This run uses the ASAP7 PDK with modified .lib files. The gates' delay, capacitance and power values were changed, so the results differ from those of the original ASAP7. The other PDK files (.lef, .gds, wire RC) are unchanged.

### src/rtl/mips_pkg.sv
// Shared MIPS pipeline definitions: opcodes, ALU operation classes and control bundle.
package mips_pkg;

  localparam int DATA_W    = 32;
  localparam int REG_IDX_W = 5;

  localparam logic [5:0] OP_RTYPE = 6'b000000;
  localparam logic [5:0] OP_BEQ   = 6'b000100;
  localparam logic [5:0] OP_ADDI  = 6'b001000;
  localparam logic [5:0] OP_LW    = 6'b100011;
  localparam logic [5:0] OP_SW    = 6'b101011;

  typedef enum logic [1:0] {
    ALU_ADD   = 2'b00,
    ALU_SUB   = 2'b01,
    ALU_FUNCT = 2'b10
  } alu_op_e;

  typedef struct packed {
    logic    reg_dst;
    logic    alu_src;
    logic    mem_to_reg;
    logic    reg_write;
    logic    mem_read;
    logic    mem_write;
    logic    branch;
    alu_op_e alu_op;
  } ctrl_t;

  function automatic ctrl_t decode(input logic [5:0] opcode);
    ctrl_t c;
    c = '0;
    case (opcode)
      OP_RTYPE: begin
        c.reg_dst   = 1'b1;
        c.reg_write = 1'b1;
        c.alu_op    = ALU_FUNCT;
      end
      OP_LW: begin
        c.alu_src    = 1'b1;
        c.mem_to_reg = 1'b1;
        c.reg_write  = 1'b1;
        c.mem_read   = 1'b1;
      end
      OP_SW: begin
        c.alu_src   = 1'b1;
        c.mem_write = 1'b1;
      end
      OP_BEQ: begin
        c.branch = 1'b1;
        c.alu_op = ALU_SUB;
      end
      OP_ADDI: begin
        c.alu_src   = 1'b1;
        c.reg_write = 1'b1;
      end
      default: c = '0;
    endcase
    return c;
  endfunction

  // Instructions that read rt as a source operand (I-type loads/addi only write it).
  function automatic logic uses_rt(input logic [5:0] opcode);
    return (opcode == OP_RTYPE) || (opcode == OP_SW) || (opcode == OP_BEQ);
  endfunction

endpackage

### src/rtl/id_reg_file.sv
// 32x32 register file: two asynchronous read ports with write-back bypass, one write port.
module id_reg_file
  import mips_pkg::*;
(
  input  logic                 clk,
  input  logic                 rst_n,
  input  logic                 we,
  input  logic [REG_IDX_W-1:0] wr_idx,
  input  logic [DATA_W-1:0]    wr_data,
  input  logic [REG_IDX_W-1:0] rd_idx_a,
  input  logic [REG_IDX_W-1:0] rd_idx_b,
  output logic [DATA_W-1:0]    rd_data_a,
  output logic [DATA_W-1:0]    rd_data_b
);

  logic [DATA_W-1:0] regs [32];

  // NOTE: the array is reset because every register must read 0 after reset;
  // this costs a flop-based array instead of an inferred RAM.
  always_ff @(posedge clk or negedge rst_n) begin
    if (!rst_n) begin
      for (int i = 0; i < 32; i++) regs[i] <= '0;
    end else if (we && (wr_idx != '0)) begin
      regs[wr_idx] <= wr_data;
    end
  end

  function automatic logic [DATA_W-1:0] read_port(input logic [REG_IDX_W-1:0] idx);
    if (idx == '0)                        return '0;
    else if (we && (wr_idx == idx))       return wr_data;
    else                                  return regs[idx];
  endfunction

  assign rd_data_a = read_port(rd_idx_a);
  assign rd_data_b = read_port(rd_idx_b);

endmodule

### src/rtl/id_stage.sv
// MIPS instruction-decode stage: control decode, register read, load-use hazard
// detection and the ID/EX pipeline register.
module id_stage
  import mips_pkg::*;
(
  input  logic        CLK,
  input  logic        RST_N,
  input  logic [31:0] NEXT_INS_ADR_IN,
  input  logic [31:0] CUR_INS_IN,
  input  logic        WB_REG_WRITE,
  input  logic [4:0]  WB_WRITE_REG,
  input  logic [31:0] WB_WRITE_DATA,
  input  logic        FLUSH,
  output logic        STALL,
  output logic [31:0] NEXT_INS_ADR_OUT,
  output logic [31:0] READ_DATA_1_OUT,
  output logic [31:0] READ_DATA_2_OUT,
  output logic [31:0] SIGN_EXT_IMM_OUT,
  output logic [4:0]  RS_OUT,
  output logic [4:0]  RT_OUT,
  output logic [4:0]  RD_OUT,
  output logic        REG_DST_OUT,
  output logic        ALU_SRC_OUT,
  output logic        MEM_TO_REG_OUT,
  output logic        REG_WRITE_OUT,
  output logic        MEM_READ_OUT,
  output logic        MEM_WRITE_OUT,
  output logic        BRANCH_OUT,
  output logic [1:0]  ALU_OP_OUT
);

  logic [5:0]           opcode;
  logic [REG_IDX_W-1:0] rs, rt, rd;
  logic [DATA_W-1:0]    rd_data_1, rd_data_2, imm_ext;
  logic                 hazard, bubble;
  ctrl_t                ctrl_q;

  assign opcode  = CUR_INS_IN[31:26];
  assign rs      = CUR_INS_IN[25:21];
  assign rt      = CUR_INS_IN[20:16];
  assign rd      = CUR_INS_IN[15:11];
  assign imm_ext = {{16{CUR_INS_IN[15]}}, CUR_INS_IN[15:0]};

  id_reg_file u_reg_file (
    .clk       (CLK),
    .rst_n     (RST_N),
    .we        (WB_REG_WRITE),
    .wr_idx    (WB_WRITE_REG),
    .wr_data   (WB_WRITE_DATA),
    .rd_idx_a  (rs),
    .rd_idx_b  (rt),
    .rd_data_a (rd_data_1),
    .rd_data_b (rd_data_2)
  );

  // A load in EX whose destination feeds this instruction must wait one cycle.
  assign hazard = ctrl_q.mem_read && (RT_OUT != '0) &&
                  ((RT_OUT == rs) || ((RT_OUT == rt) && uses_rt(opcode)));
  assign STALL  = hazard && !FLUSH;
  assign bubble = hazard || FLUSH;

  // NOTE: pipeline state uses non-blocking assignments so every flop samples
  // pre-edge values regardless of statement order.
  always_ff @(posedge CLK or negedge RST_N) begin
    if (!RST_N) begin
      ctrl_q           <= '0;
      NEXT_INS_ADR_OUT <= '0;
      READ_DATA_1_OUT  <= '0;
      READ_DATA_2_OUT  <= '0;
      SIGN_EXT_IMM_OUT <= '0;
      RS_OUT           <= '0;
      RT_OUT           <= '0;
      RD_OUT           <= '0;
    end else begin
      ctrl_q           <= bubble ? ctrl_t'('0) : decode(opcode);
      NEXT_INS_ADR_OUT <= NEXT_INS_ADR_IN;
      READ_DATA_1_OUT  <= rd_data_1;
      READ_DATA_2_OUT  <= rd_data_2;
      SIGN_EXT_IMM_OUT <= imm_ext;
      RS_OUT           <= rs;
      RT_OUT           <= rt;
      RD_OUT           <= rd;
    end
  end

  assign REG_DST_OUT    = ctrl_q.reg_dst;
  assign ALU_SRC_OUT    = ctrl_q.alu_src;
  assign MEM_TO_REG_OUT = ctrl_q.mem_to_reg;
  assign REG_WRITE_OUT  = ctrl_q.reg_write;
  assign MEM_READ_OUT   = ctrl_q.mem_read;
  assign MEM_WRITE_OUT  = ctrl_q.mem_write;
  assign BRANCH_OUT     = ctrl_q.branch;
  assign ALU_OP_OUT     = ctrl_q.alu_op;

endmodule

### config.mk
export PLATFORM = asap7
export DESIGN_NAME = id_stage
export DESIGN_NICKNAME = d
export VERILOG_FILES = /design/src/rtl/mips_pkg.sv /design/src/rtl/id_reg_file.sv /design/src/rtl/id_stage.sv
export SDC_FILE = /design/constraint.sdc
export NUM_CORES = 2
export LEC_CHECK = 0
export BC_NLDM_LIB_FILES = /design/modified/asap7sc7p5t_AO_RVT_FF_nldm_211120.lib /design/modified/asap7sc7p5t_INVBUF_RVT_FF_nldm_220122.lib /design/modified/asap7sc7p5t_OA_RVT_FF_nldm_211120.lib /design/modified/asap7sc7p5t_SIMPLE_RVT_FF_nldm_211120.lib /design/modified/asap7sc7p5t_SEQ_RVT_FF_nldm_220123.lib
export BUFFER_PORTS_ARGS = -buffer_cell BUFx3_ASAP7_75t_R
export CAP_MARGIN = 20
export CORE_AREA = 0.5 0.5 42.2 42.4
export CORNER = BC
export DETAILED_ROUTE_END_ITERATION = 8
export DIE_AREA = 0 0 42.7 42.9
export GPL_TIMING_DRIVEN = 0
export HOLD_SLACK_MARGIN = 6.0
export PLACE_DENSITY = 0.87
export SLEW_MARGIN = 15
export SYNTH_ARGS = -nofsm -noshare
export SYNTH_HDL_FRONTEND = slang
export SYNTH_SLANG_ARGS = --single-unit
export TNS_END_PERCENT = 50
### constraint.sdc
# times in ps, capacitances in fF
create_clock -name CLK -period 200 [get_ports CLK]
set_clock_uncertainty 5 [all_clocks]
set_input_delay 40 -clock CLK [delete_from_list [all_inputs] [get_ports CLK]]
set_output_delay 40 -clock CLK [all_outputs]
set_load 2 [all_outputs]
### asap7_excerpts/config.mk
# From asap7/config.mk (excerpt)
# A value set with ?= is a default, which the design's own settings replace.
export DONT_USE_CELLS          = *x1p*_ASAP7* *xp*_ASAP7*
export DONT_USE_CELLS          += SDF* ICG*
export IO_PLACER_H             ?= M4
export IO_PLACER_V             ?= M5
export PLACE_DENSITY ?= 0.60
export MIN_ROUTING_LAYER       ?= M2
export MIN_CLK_ROUTING_LAYER   ?= M4
export MAX_ROUTING_LAYER       ?= M7
### asap7_excerpts/tech.lef
# From asap7/lef/asap7_tech_1x_201209.lef (excerpt)
LAYER M2
  TYPE ROUTING ;
  DIRECTION HORIZONTAL ;
  WIDTH 0.018 ;
  PITCH 0.045 0.036 ;
END M2
LAYER M3
  TYPE ROUTING ;
  DIRECTION VERTICAL ;
  PITCH 0.036 ;
  WIDTH 0.018 ;
END M3
LAYER M4
  TYPE ROUTING ;
  DIRECTION HORIZONTAL ;
  PITCH 0.048 ;
  WIDTH 0.024 ;
END M4
LAYER M5
  TYPE ROUTING ;
  DIRECTION VERTICAL ;
  PITCH 0.048 ;
  WIDTH 0.024 ;
END M5
LAYER M6
  TYPE ROUTING ;
  DIRECTION HORIZONTAL ;
  PITCH 0.064 ;
  WIDTH 0.032 ;
END M6
LAYER M7
  TYPE ROUTING ;
  DIRECTION VERTICAL ;
  PITCH 0.064 ;
  WIDTH 0.032 ;
  TYPE ROUTING ;
  DIRECTION VERTICAL ;
END M7
# From asap7/lef/asap7sc7p5t_28_R_1x_220121a.lef (excerpt)
SITE asap7sc7p5t
  CLASS CORE ;
  SIZE 0.054 BY 0.270 ;
END asap7sc7p5t
### asap7_excerpts/setRC.tcl
# From asap7/setRC.tcl (excerpt)
# Resistance in kohm and capacitance in fF, per um of wire. Final timing uses extracted values instead.
set_layer_rc -layer M2 -resistance 4.62311E-02 -capacitance 1.84542E-01
set_layer_rc -layer M3 -resistance 3.63251E-02 -capacitance 1.53955E-01
set_layer_rc -layer M4 -resistance 2.03083E-02 -capacitance 1.89434E-01
set_layer_rc -layer M5 -resistance 1.93005E-02 -capacitance 1.71593E-01
set_layer_rc -layer M6 -resistance 1.18619E-02 -capacitance 1.76146E-01
set_layer_rc -layer M7 -resistance 1.25311E-02 -capacitance 1.47030E-01
set_wire_rc -signal -resistance 3.23151E-02 -capacitance 1.73323E-01
set_wire_rc -clock -resistance 5.13971E-02 -capacitance 1.44549E-01
### asap7_excerpts/modified/cells.lib
/* Modified .lib (not the original ASAP7 values) */
/* Excerpt of the modified library that the flow read. Cells: for some kinds of gate, the type with
   the most total area after synthesis. Some cells of the worst setup path after layout are
   included. Some of that path's arcs have their delay table, with only the index points near the
   path's slews and loads. Of an arc's conditions, only those that set its delay on the path are
   kept. The other tables are samples, cut to their first index points. All files have the units and
   conditions of the first. Other cells, attributes and tables are omitted. */
/* /design/modified/asap7sc7p5t_AO_RVT_FF_nldm_211120.lib (modified) */
library (asap7sc7p5t_AO_RVT_FF_nldm_211120) {
  delay_model : table_lookup;
  capacitive_load_unit (1,ff);
  leakage_power_unit : "1pW";
  time_unit : "1ps";
  voltage_unit : "1V";
  input_threshold_pct_fall : 50;
  input_threshold_pct_rise : 50;
  nom_voltage : 0.77;
  output_threshold_pct_fall : 50;
  output_threshold_pct_rise : 50;
  slew_lower_threshold_pct_fall : 10;
  slew_lower_threshold_pct_rise : 10;
  slew_upper_threshold_pct_fall : 90;
  slew_upper_threshold_pct_rise : 90;
  lu_table_template (delay_template_7x7_x1) {
    variable_1 : input_net_transition;
    variable_2 : total_output_net_capacitance;
  }
  power_lut_template (power_template_7x7_x1) {
    variable_1 : input_transition_time;
    variable_2 : total_output_net_capacitance;
  }
  cell (AO21x1_ASAP7_75t_R) {
    area : 0.08748;
    leakage_power () {
      value : 55.7703;
    }
    pin (Y) {
      direction : output;
      function : "(A1 * A2) + (B)";
      internal_power () {
        related_pin : "B";
        when : "(!A1 * !A2)";
        rise_power (power_template_7x7_x1) {
          index_1 ("5, 10, 20");
          index_2 ("0.72, 1.44");
          values ( \
            "0.163178, 0.170854", \
            "0.155342, 0.161659", \
            "0.150755, 0.156481" \
          );
        }
      }
    }
    pin (A1) {
      direction : input;
      capacitance : 0.489806;
    }
    pin (A2) {
      direction : input;
      capacitance : 0.500997;
    }
    pin (B) {
      direction : input;
      capacitance : 0.501226;
    }
  }
  cell (AOI211x1_ASAP7_75t_R) {
    area : 0.17496;
    pin (Y) {
      direction : output;
      function : "(!A1 * !B * !C) + (!A2 * !B * !C)";
      timing () {
        related_pin : "A1";
        timing_sense : negative_unate;
        timing_type : combinational;
        cell_rise (delay_template_7x7_x1) {
          index_1 ("20, 40");
          index_2 ("1.44, 2.88, 5.76");
          values ( \
            "13.8306, 18.8825, 28.7893", \
            "16.0768, 21.6379, 31.9688" \
          );
        }
      }
    }
    pin (A1) {
      direction : input;
      capacitance : 0.723458;
    }
    pin (A2) {
      direction : input;
      capacitance : 0.78763;
    }
    pin (B) {
      direction : input;
      capacitance : 0.770308;
    }
    pin (C) {
      direction : input;
      capacitance : 0.837147;
    }
  }
}
/* /design/modified/asap7sc7p5t_INVBUF_RVT_FF_nldm_220122.lib (modified) */
library (asap7sc7p5t_INVBUF_RVT_FF_nldm_211120) {
  lu_table_template (delay_template_7x7_x1) {
    variable_1 : input_net_transition;
    variable_2 : total_output_net_capacitance;
  }
  cell (BUFx2_ASAP7_75t_R) {
    area : 0.0729;
    leakage_power () {
      value : 94.8067;
    }
    pin (Y) {
      direction : output;
      function : "A";
    }
    pin (A) {
      direction : input;
      capacitance : 0.582812;
    }
  }
  cell (BUFx3_ASAP7_75t_R) {
    area : 0.08748;
    pin (Y) {
      direction : output;
      function : "A";
      timing () {
        related_pin : "A";
        timing_sense : positive_unate;
        timing_type : combinational;
        cell_rise (delay_template_7x7_x1) {
          index_1 ("5, 10, 20, 40");
          index_2 ("1.44, 2.88, 5.76, 11.52");
          values ( \
            "9.16329, 10.4839, 12.7731, 16.9717", \
            "10.371, 11.6743, 13.9549, 18.1475", \
            "12.5021, 13.8211, 16.1116, 20.2702", \
            "15.3236, 16.6915, 19.0078, 23.2394" \
          );
        }
      }
    }
    pin (A) {
      direction : input;
      capacitance : 0.700448;
    }
  }
  cell (INVx1_ASAP7_75t_R) {
    area : 0.04374;
    leakage_power () {
      value : 42.7272;
    }
    pin (Y) {
      direction : output;
      function : "!A";
      timing () {
        related_pin : "A";
        timing_sense : negative_unate;
        timing_type : combinational;
        cell_rise (delay_template_7x7_x1) {
          index_1 ("5, 10, 20");
          index_2 ("0.72, 1.44");
          values ( \
            "6.79544, 9.37931", \
            "8.72925, 11.5796", \
            "11.466, 15.2521" \
          );
        }
      }
    }
    pin (A) {
      direction : input;
      capacitance : 0.683716;
    }
  }
}
/* /design/modified/asap7sc7p5t_OA_RVT_FF_nldm_211120.lib (modified) */
library (asap7sc7p5t_OA_RVT_FF_nldm_211120) {
  lu_table_template (delay_template_7x7_x1) {
    variable_1 : input_net_transition;
    variable_2 : total_output_net_capacitance;
  }
  power_lut_template (power_template_7x7_x1) {
    variable_1 : input_transition_time;
    variable_2 : total_output_net_capacitance;
  }
  cell (OA211x2_ASAP7_75t_R) {
    area : 0.11664;
    leakage_power () {
      value : 70.3168;
    }
    pin (Y) {
      direction : output;
      function : "(A1 * B * C) + (A2 * B * C)";
      timing () {
        related_pin : "A1";
        timing_sense : positive_unate;
        timing_type : combinational;
        cell_rise (delay_template_7x7_x1) {
          index_1 ("5, 10, 20");
          index_2 ("1.44, 2.88, 5.76");
          values ( \
            "18.5846, 21.3538, 25.9273", \
            "19.9476, 22.6248, 27.2203", \
            "22.5716, 25.3139, 29.8921" \
          );
        }
      }
      internal_power () {
        related_pin : "C";
        when : "(!A1 * A2 * B)";
        rise_power (power_template_7x7_x1) {
          index_1 ("5, 10, 20");
          index_2 ("1.44, 2.88, 5.76");
          values ( \
            "0.432949, 0.444267, 0.461688", \
            "0.428934, 0.439869, 0.45744", \
            "0.423951, 0.433189, 0.438577" \
          );
        }
      }
    }
    pin (A1) {
      direction : input;
      capacitance : 0.530343;
    }
    pin (A2) {
      direction : input;
      capacitance : 0.559011;
    }
    pin (B) {
      direction : input;
      capacitance : 0.428277;
    }
    pin (C) {
      direction : input;
      capacitance : 0.438316;
    }
  }
}
/* /design/modified/asap7sc7p5t_SIMPLE_RVT_FF_nldm_211120.lib (modified) */
library (asap7sc7p5t_SIMPLE_RVT_FF_nldm_250407) {
  lu_table_template (delay_template_7x7) {
    variable_1 : input_net_transition;
    variable_2 : total_output_net_capacitance;
  }
  cell (AND2x2_ASAP7_75t_R) {
    area : 0.08748;
    cell_leakage_power : 119.72;
    leakage_power () {
      value : 119.72;
    }
    pin (Y) {
      direction : output;
      function : "(A * B)";
      timing () {
        related_pin : "A";
        timing_sense : positive_unate;
        timing_type : combinational;
        cell_rise (delay_template_7x7) {
          index_1 ("10, 20, 40");
          index_2 ("1.44, 2.88, 5.76");
          values ( \
            "15.7947, 18.3276, 22.6952", \
            "17.5584, 20.1048, 24.4853", \
            "20.0952, 22.6918, 27.1501" \
          );
        }
      }
    }
    pin (A) {
      direction : input;
      capacitance : 0.576838;
    }
    pin (B) {
      direction : input;
      capacitance : 0.588551;
    }
  }
  cell (NAND2x1_ASAP7_75t_R) {
    area : 0.08748;
    cell_leakage_power : 57.688;
    leakage_power () {
      value : 57.688;
    }
    pin (Y) {
      direction : output;
      function : "(!A) + (!B)";
      timing () {
        related_pin : "A";
        timing_sense : negative_unate;
        timing_type : combinational;
        cell_rise (delay_template_7x7) {
          index_1 ("5, 10, 20");
          index_2 ("0.72, 1.44");
          values ( \
            "5.9713, 7.51304", \
            "7.23336, 8.78431", \
            "9.46661, 11.312" \
          );
        }
      }
    }
    pin (A) {
      direction : input;
      capacitance : 0.927923;
    }
    pin (B) {
      direction : input;
      capacitance : 0.929273;
    }
  }
  cell (NOR2x1_ASAP7_75t_R) {
    area : 0.08748;
    cell_leakage_power : 33.4872;
    leakage_power () {
      value : 33.4872;
    }
    pin (Y) {
      direction : output;
      function : "(!A * !B)";
      timing () {
        related_pin : "A";
        timing_sense : negative_unate;
        timing_type : combinational;
        cell_rise (delay_template_7x7) {
          index_1 ("5, 10, 20");
          index_2 ("0.72, 1.44");
          values ( \
            "7.55087, 9.65316", \
            "8.90717, 11.0766", \
            "10.6545, 13.241" \
          );
        }
      }
    }
    pin (A) {
      direction : input;
      capacitance : 0.958707;
    }
    pin (B) {
      direction : input;
      capacitance : 0.971687;
    }
  }
  cell (OR2x2_ASAP7_75t_R) {
    area : 0.08748;
    cell_leakage_power : 117.479;
    leakage_power () {
      value : 117.479;
    }
    pin (Y) {
      direction : output;
      function : "(A) + (B)";
    }
    pin (A) {
      direction : input;
      capacitance : 0.585601;
    }
    pin (B) {
      direction : input;
      capacitance : 0.583483;
    }
  }
  cell (OR5x1_ASAP7_75t_R) {
    area : 0.11664;
    pin (Y) {
      direction : output;
      function : "(A) + (B) + (C) + (D) + (E)";
      timing () {
        related_pin : "E";
        timing_sense : positive_unate;
        timing_type : combinational;
        cell_fall (delay_template_7x7) {
          index_1 ("5, 10, 20");
          index_2 ("2.88, 5.76");
          values ( \
            "43.0218, 52.2028", \
            "43.9275, 53.1015", \
            "45.4932, 54.6535" \
          );
        }
      }
    }
    pin (A) {
      direction : input;
      capacitance : 0.578687;
    }
    pin (B) {
      direction : input;
      capacitance : 0.532928;
    }
    pin (C) {
      direction : input;
      capacitance : 0.530883;
    }
    pin (D) {
      direction : input;
      capacitance : 0.531298;
    }
    pin (E) {
      direction : input;
      capacitance : 0.572882;
    }
  }
  cell (TIEHIx1_ASAP7_75t_R) {
    area : 0.04374;
    cell_leakage_power : 0.838901;
    leakage_power () {
      value : 0.838901;
    }
    pin (H) {
      direction : output;
      function : "1";
    }
  }
  cell (XNOR2x2_ASAP7_75t_R) {
    area : 0.16038;
    cell_leakage_power : 132.754;
    leakage_power () {
      value : 132.754;
    }
    pin (Y) {
      direction : output;
      function : "(A * B) + (!A * !B)";
      timing () {
        related_pin : "B";
        timing_sense : negative_unate;
        timing_type : combinational;
        when : "!A";
        cell_fall (delay_template_7x7) {
          index_1 ("10, 20, 40");
          index_2 ("1.44, 2.88");
          values ( \
            "20.6081, 22.6798", \
            "22.1363, 24.209", \
            "24.2506, 26.3043" \
          );
        }
      }
    }
    pin (A) {
      direction : input;
      capacitance : 0.800858;
    }
    pin (B) {
      direction : input;
      capacitance : 0.750612;
    }
  }
}
/* /design/modified/asap7sc7p5t_SEQ_RVT_FF_nldm_220123.lib (modified) */
library (asap7sc7p5t_SEQ_RVT_FF_nldm_220123) {
  lu_table_template (delay_template_7x7) {
    variable_1 : input_net_transition;
    variable_2 : total_output_net_capacitance;
  }
  power_lut_template (passive_power_template_7x1) {
    variable_1 : input_transition_time;
  }
  cell (DFFASRHQNx1_ASAP7_75t_R) {
    area : 0.37908;
    leakage_power () {
      value : 181.137;
    }
    pin (QN) {
      direction : output;
      function : "IQN";
      timing () {
        related_pin : "CLK";
        timing_sense : non_unate;
        timing_type : rising_edge;
        cell_rise (delay_template_7x7) {
          index_1 ("5, 10, 20");
          index_2 ("0.72, 1.44, 2.88");
          values ( \
            "39.1605, 42.9043, 49.0837", \
            "40.7665, 44.5211, 50.7034", \
            "43.6368, 47.3918, 53.5736" \
          );
        }
      }
    }
    pin (CLK) {
      direction : input;
      capacitance : 0.508184;
      internal_power () {
        when : "(!D * !RESETN * !SETN * !QN)";
        rise_power (passive_power_template_7x1) {
          index_1 ("5, 10");
          values ( \
            "0.58203, 0.573608" \
          );
        }
      }
    }
    pin (D) {
      direction : input;
      capacitance : 0.629663;
    }
    pin (RESETN) {
      direction : input;
      capacitance : 0.810938;
    }
    pin (SETN) {
      direction : input;
      capacitance : 1.1761;
    }
    ff (IQN,IQNN) {
      clear : "!SETN";
      clocked_on : "CLK";
      next_state : "!D";
      preset : "!RESETN";
    }
  }
}
The following results are with the modified .lib, not the original.
# [The excerpt's cells in the synthesized netlist]
[synth_cells_by_type] lib_cell="DFFASRHQNx1" count=1120 total_area_um2=424.570
[synth_cells_by_type] lib_cell="AO21x1" count=1269 total_area_um2=111.012
[synth_cells_by_type] lib_cell="OA211x2" count=797 total_area_um2=92.962
[synth_cells_by_type] lib_cell="NOR2x1" count=957 total_area_um2=83.718
[synth_cells_by_type] lib_cell="NAND2x1" count=690 total_area_um2=60.361
[synth_cells_by_type] lib_cell="BUFx2" count=677 total_area_um2=49.353
[synth_cells_by_type] lib_cell="AOI211x1" count=137 total_area_um2=23.970
[synth_cells_by_type] lib_cell="INVx1" count=527 total_area_um2=23.051
[synth_cells_by_type] lib_cell="AND2x2" count=222 total_area_um2=19.421
[synth_cells_by_type] lib_cell="OR2x2" count=149 total_area_um2=13.035
[synth_cells_by_type] lib_cell="BUFx3" count=59 total_area_um2=5.161
[synth_cells_by_type] lib_cell="XNOR2x2" count=12 total_area_um2=1.925
[synth_cells_by_type] lib_cell="OR5x1" count=5 total_area_um2=0.583
[synth_cells_by_type] lib_cell="TIEHIx1" count=1 total_area_um2=0.044
[synth_cells_by_type] lib_cell="other types (27)" count=675 total_area_um2=73.687
[synth_cells_by_type] lib_cell="total" count=7297 total_area_um2=982.852

# [Cell delays on the worst setup path of the routed design]
# Extracted parasitics: loads include the wires, and delays are computed at the effective capacitance, not at the whole load.
[layout_launch] path_type="reg2out" launch_clk_at_ps=71.7
[layout_arcs] lib_cell="DFFASRHQNx1" arc="CLK -> QN" edge_in_out="rise -> rise" wire_delay_in_ps=0.0 input_slew_ps=14.6 fanout=2 load_fF=2.23 arc_delay_ps=49.2
[layout_arcs] lib_cell="BUFx3" arc="A -> Y" edge_in_out="rise -> rise" wire_delay_in_ps=0.1 input_slew_ps=25.0 fanout=3 load_fF=5.49 arc_delay_ps=16.1
[layout_arcs] lib_cell="XNOR2x2" arc="B -> Y" edge_in_out="rise -> fall" wire_delay_in_ps=0.8 input_slew_ps=12.4 fanout=1 load_fF=0.86 arc_delay_ps=20.1
[layout_arcs] lib_cell="OR5x1" arc="E -> Y" edge_in_out="fall -> fall" wire_delay_in_ps=0.1 input_slew_ps=6.0 fanout=1 load_fF=4.95 arc_delay_ps=49.1
[layout_arcs] lib_cell="AOI211x1" arc="A1 -> Y" edge_in_out="fall -> rise" wire_delay_in_ps=1.5 input_slew_ps=38.0 fanout=2 load_fF=2.01 arc_delay_ps=18.0
[layout_arcs] lib_cell="AND2x2" arc="A -> Y" edge_in_out="rise -> rise" wire_delay_in_ps=0.2 input_slew_ps=24.6 fanout=1 load_fF=0.96 arc_delay_ps=17.3
[layout_arcs] lib_cell="BUFx3" arc="A -> Y" edge_in_out="rise -> rise" wire_delay_in_ps=0.1 input_slew_ps=7.3 fanout=1 load_fF=2.13 arc_delay_ps=10.3
[layout_path_end] arrival_ps=254.8 t_required_ps=155.0 setup_slack_ps=-99.8

The following results are with the modified .lib, not the original.
==> summary.md <==
| Metric | Value |
|---|---|
| Synth top area share | `0.4320` |
| Simple-Gate Fraction of Synth Area | `0.2068` |
| CP max FO | `3` |
| Placed inst area | `1070 um2` |
| Final hold vios | `0` |
| # IOs | `258` |
| Xor/xnor cell area share of the yosys netlist | `0.002299` |
| Post-route setup slack | `-99.84 ps` |
| Via count | `95240` |
| Slew headroom | `0.01066` |
| Maxcap violations | `0` |
| Most used DFF post-synth | `DFFASRHQNx1` |
| Htree depth | `2` |
| Compound-Gate Fraction of Synth Area | `0.2770` |
| Distinct cell type count after synthesis | `41` |
| Cell taking the most area after synthesis | `DFFASRHQNx1` |
| Fin util | `0.6587` |
| Startpoint Class | `flop` |
| Failing checks | `setup timing` |
| Reg2reg end | `READ_DATA_1_OUT[3]` |
| Root buffer cell | `BUFx8` |
| Hold Crit Class | `in -> async` |
| Final nets | `9447` |
| WP data arrival | `255 ps` |
| Top-count cell post-synth | `AO21x1` |
| Crit-path most repeated cell | `BUFx3` |
| I/O Buffers | `256` |
| Die area | `1832 um2` |
| Synth Area per Inst | `0.1347 um2` |
| Tmin final | `299.8 ps` |
| RSZ-0062 raised after global routing | `yes` |
| HPWL Detailed | `31.68 mm` |
| Slowest CP cell | `DFFASRHQNx1` |
| Syn. warnings | `1` |
| DIE HEIGHT | `42.90 um` |
| Clock Latency Late Sink | `75 ps` |
| Design Area, Final | `1148 um2` |
| Top cells by area, synth | `DFFASRHQNx1, AO21x1, OA211x2` |
| FILL cells | `7966` |
| Antenna Cells | `0` |
| # rows | `155` |
| Flop2flop setup slack | `-27 ps` |
| Post-Syn Instances | `7297` |
| Post-Place Cells | `9069` |
| Area share of fa/ha/maj cells after synthesis | `0` |
| Final Instance Count excl. Fillers | `9778` |
| Starting Density | `0.5641` |
| Vias in the first global route | `77600` |
| CTS tree | `built` |
| Leakage power | `533.3 nW` |
| Number of vias per cell | `9.740` |
| Global route overflow | `0` |
| Clk pin slew, worst setup/hold paths | `15 ps` |
| Total power draw | `38.16 mW` |
| Status | `finished, violations left` |
| Die width | `42.70 um` |
| CP max stage delay | `49 ps` |
| Final WL | `43.96 mm` |
| Synth Register Bits | `1120` |
| Synth Cell Area | `982.9 um2` |
| Seq/Total Area, Yosys | `0.4320` |
| Critical Path Sink Type | `output port` |
| CP required | `155 ps` |
| Total CTS buffers | `57` |
| Drt first pass iters | `6` |
| Worst path bufs/invs | `2` |
| CTS Sinks | `1120` |
| Synth-to-layout area growth | `16.78%` |
| Gr usage total | `0.2744` |
| CTS Buffer Depth | `3` |
| Main combinational cell family by area after synthesis | `compound AO/OA/AOI/OAI gates` |
| Max frequency | `3.335 GHz` |
| Post-route DRC | `0` |
| CORE AREA | `1742 um2` |
| FF-to-FF Start | `u_reg_file.regs[419]` |
| Setup violators final | `215` |
| Final ANT Viol Nets | `0` |
| Maximum vdd drop | `14.60 mV` |
| Cell chain of the critical path | `BUFx3 > XNOR2x2 > OR5x1 > AOI211x1 > AND2x2 > BUFx3` |
| Period Utilization, post-route | `1.499` |
| R2R depth | `6` |
| FFs w/ async S/R, synth | `1.000` |
| Gpl congestion | `0.8726` |
| Slew @ Worst Pin | `316.6 ps` |
| First-pass GRT wire length | `57.20 mm` |
| Max-slew violation count | `0` |
| Cell family with most CP delay | `simple AND/OR/NAND/NOR gates` |
| Critical path type | `reg -> out` |
| Power Density | `33250 nW/um2` |
| Average wire per standard cell | `4.496 um` |
| Synth cell count leaders | `AO21x1, DFFASRHQNx1, NOR2x1` |
| Largest net degree at the start of global routing | `149` |
| Fraction of layout cells with a size suffix above 1 | `0.3476` |
| DR iter-0 viols | `4228` |
| Crit. Startpoint | `RT_OUT[2]` |
placed cells by master (no fill, tap or decap), types with 6 or more instances in the layout:
cell type and instances:
INVx2 11, AO221x1 11, AND2x2 221, BUFx3 342, BUFx6f 51, AOI211x1 137, XNOR2x2 12, OR3x2 28
AND3x1 66, AO211x2 11, OR2x2 149, OA21x2 236, INVx1 515, BUFx16f 68, OR3x1 37, NOR3x1 12
BUFx8 12, BUFx4f 16, DFFASRHQNx1 1120, BUFx2 1188, BUFx24 11, AND4x1 6, NOR2x1 954, TIEHIx1 1120
AO21x1 1269, BUFx12 7, NAND2x1 690, OA33x2 28, INVx3 10, OR4x1 106, INVx5 7, OA211x2 797
AOI21x1 6, INVx4 15, AND3x2 6, OA22x2 13, AO32x1 62
layer usage:
layer | routed length [um] | track usage | vias up
M2 | 8361 | 0.4952 | 46650
M3 | 17410 | 0.4680 | 15650
M6 | 1204 | 0.01366 | 66
M7 | 135 | 0.002492 | -
M5 | 5222 | 0.1819 | 1028
M4 | 11630 | 0.2338 | 4034
M1 | - | - | 27810
how the worst max path moves through the flow:
stage	endpoint	slack (ps)	depth (start not counted)
after floorplan	STALL	-2	7
after global placement	RD_OUT[3]	-774	1
after detailed placement	READ_DATA_1_OUT[24]	-101	9
after CTS	STALL	-104	6
after global routing	STALL	-105	6
final	STALL	-100	6
cells by family (layout without fill, tap and decap cells):
group,after synthesis,count (layout)
other,1,1120
AOI/OAI and AO/OA,2585,2585
buffers and inverters,1285,2259
DFF,1120,1120
and+or+nand+nor,2292,2292
xor gates and xnor gates,14,14
where the power goes:
| group | internal (mW) | total, mW | switching (mW) |
|---|---|---|---|
| Sequential | 17.8 | 19.8 | 1.98 |
| Combinational | 6.84 | 11.3 | 4.44 |
| Clock | 3.83 | 7.12 | 3.29 |
| Total | 28.5 | 38.2 | 9.70 |
through the flow:
| stage | setup TNS [ps] | hold slack, ps | worst slack, ps |
|---|---|---|---|
| 3_5_place_dp | -50958 | 32.52 | -100.8 |
| 4_1_cts | -831.3 | 6.425 | -103.5 |
| 6_report | -3408 | 7.954 | -99.84 |
| 5_1_grt | -1274 | 5.812 | -105.3 |
| 2_1_floorplan | -20.55 | 17.08 | -1.705 |
| 3_3_place_gp | -741263 | 32.47 | -774.0 |
what timing repair did:
item | 4_1_cts | 5_1_grt
cloned | 4 | 9
endpoints found under the hold margin | 1193 | 178
setup buffers | 21 | 11
pin swaps | 62 | 32
hold buffers | 552 | 4
setup endpoints to repair | 176 | 421
flip-flops by register name (all words and copies together), names as in the netlist, 5 cells and up:
signal            cells
READ_DATA_1_OUT      32
NEXT_INS_ADR_OUT     32
SIGN_EXT_IMM_OUT     11
u_reg_file.regs     992
READ_DATA_2_OUT      32
RT_OUT                5
RS_OUT                5
RD_OUT                5
worst min-delay path: stages:
cell     delay, ps
BUFx12          10
BUFx2            9
BUFx2           11
BUFx12f         10
BUFx16f         17
layout make-up:
class                   count  area [um2]  share of cell area
repair buffers            868       76.78             0.06689
plain buffers             753       59.01             0.05141
inverters                 531       23.62             0.02058
clock inverters            30       2.945            0.002566
well taps                 388       11.31            0.009857
flip-flops and latches   1120       424.6              0.3699
clock buffers              77       21.18             0.01846
multi-input cells        4891       479.4              0.4176
tie cells                1120       48.99             0.04268
(Power assumes the default switching activity.)
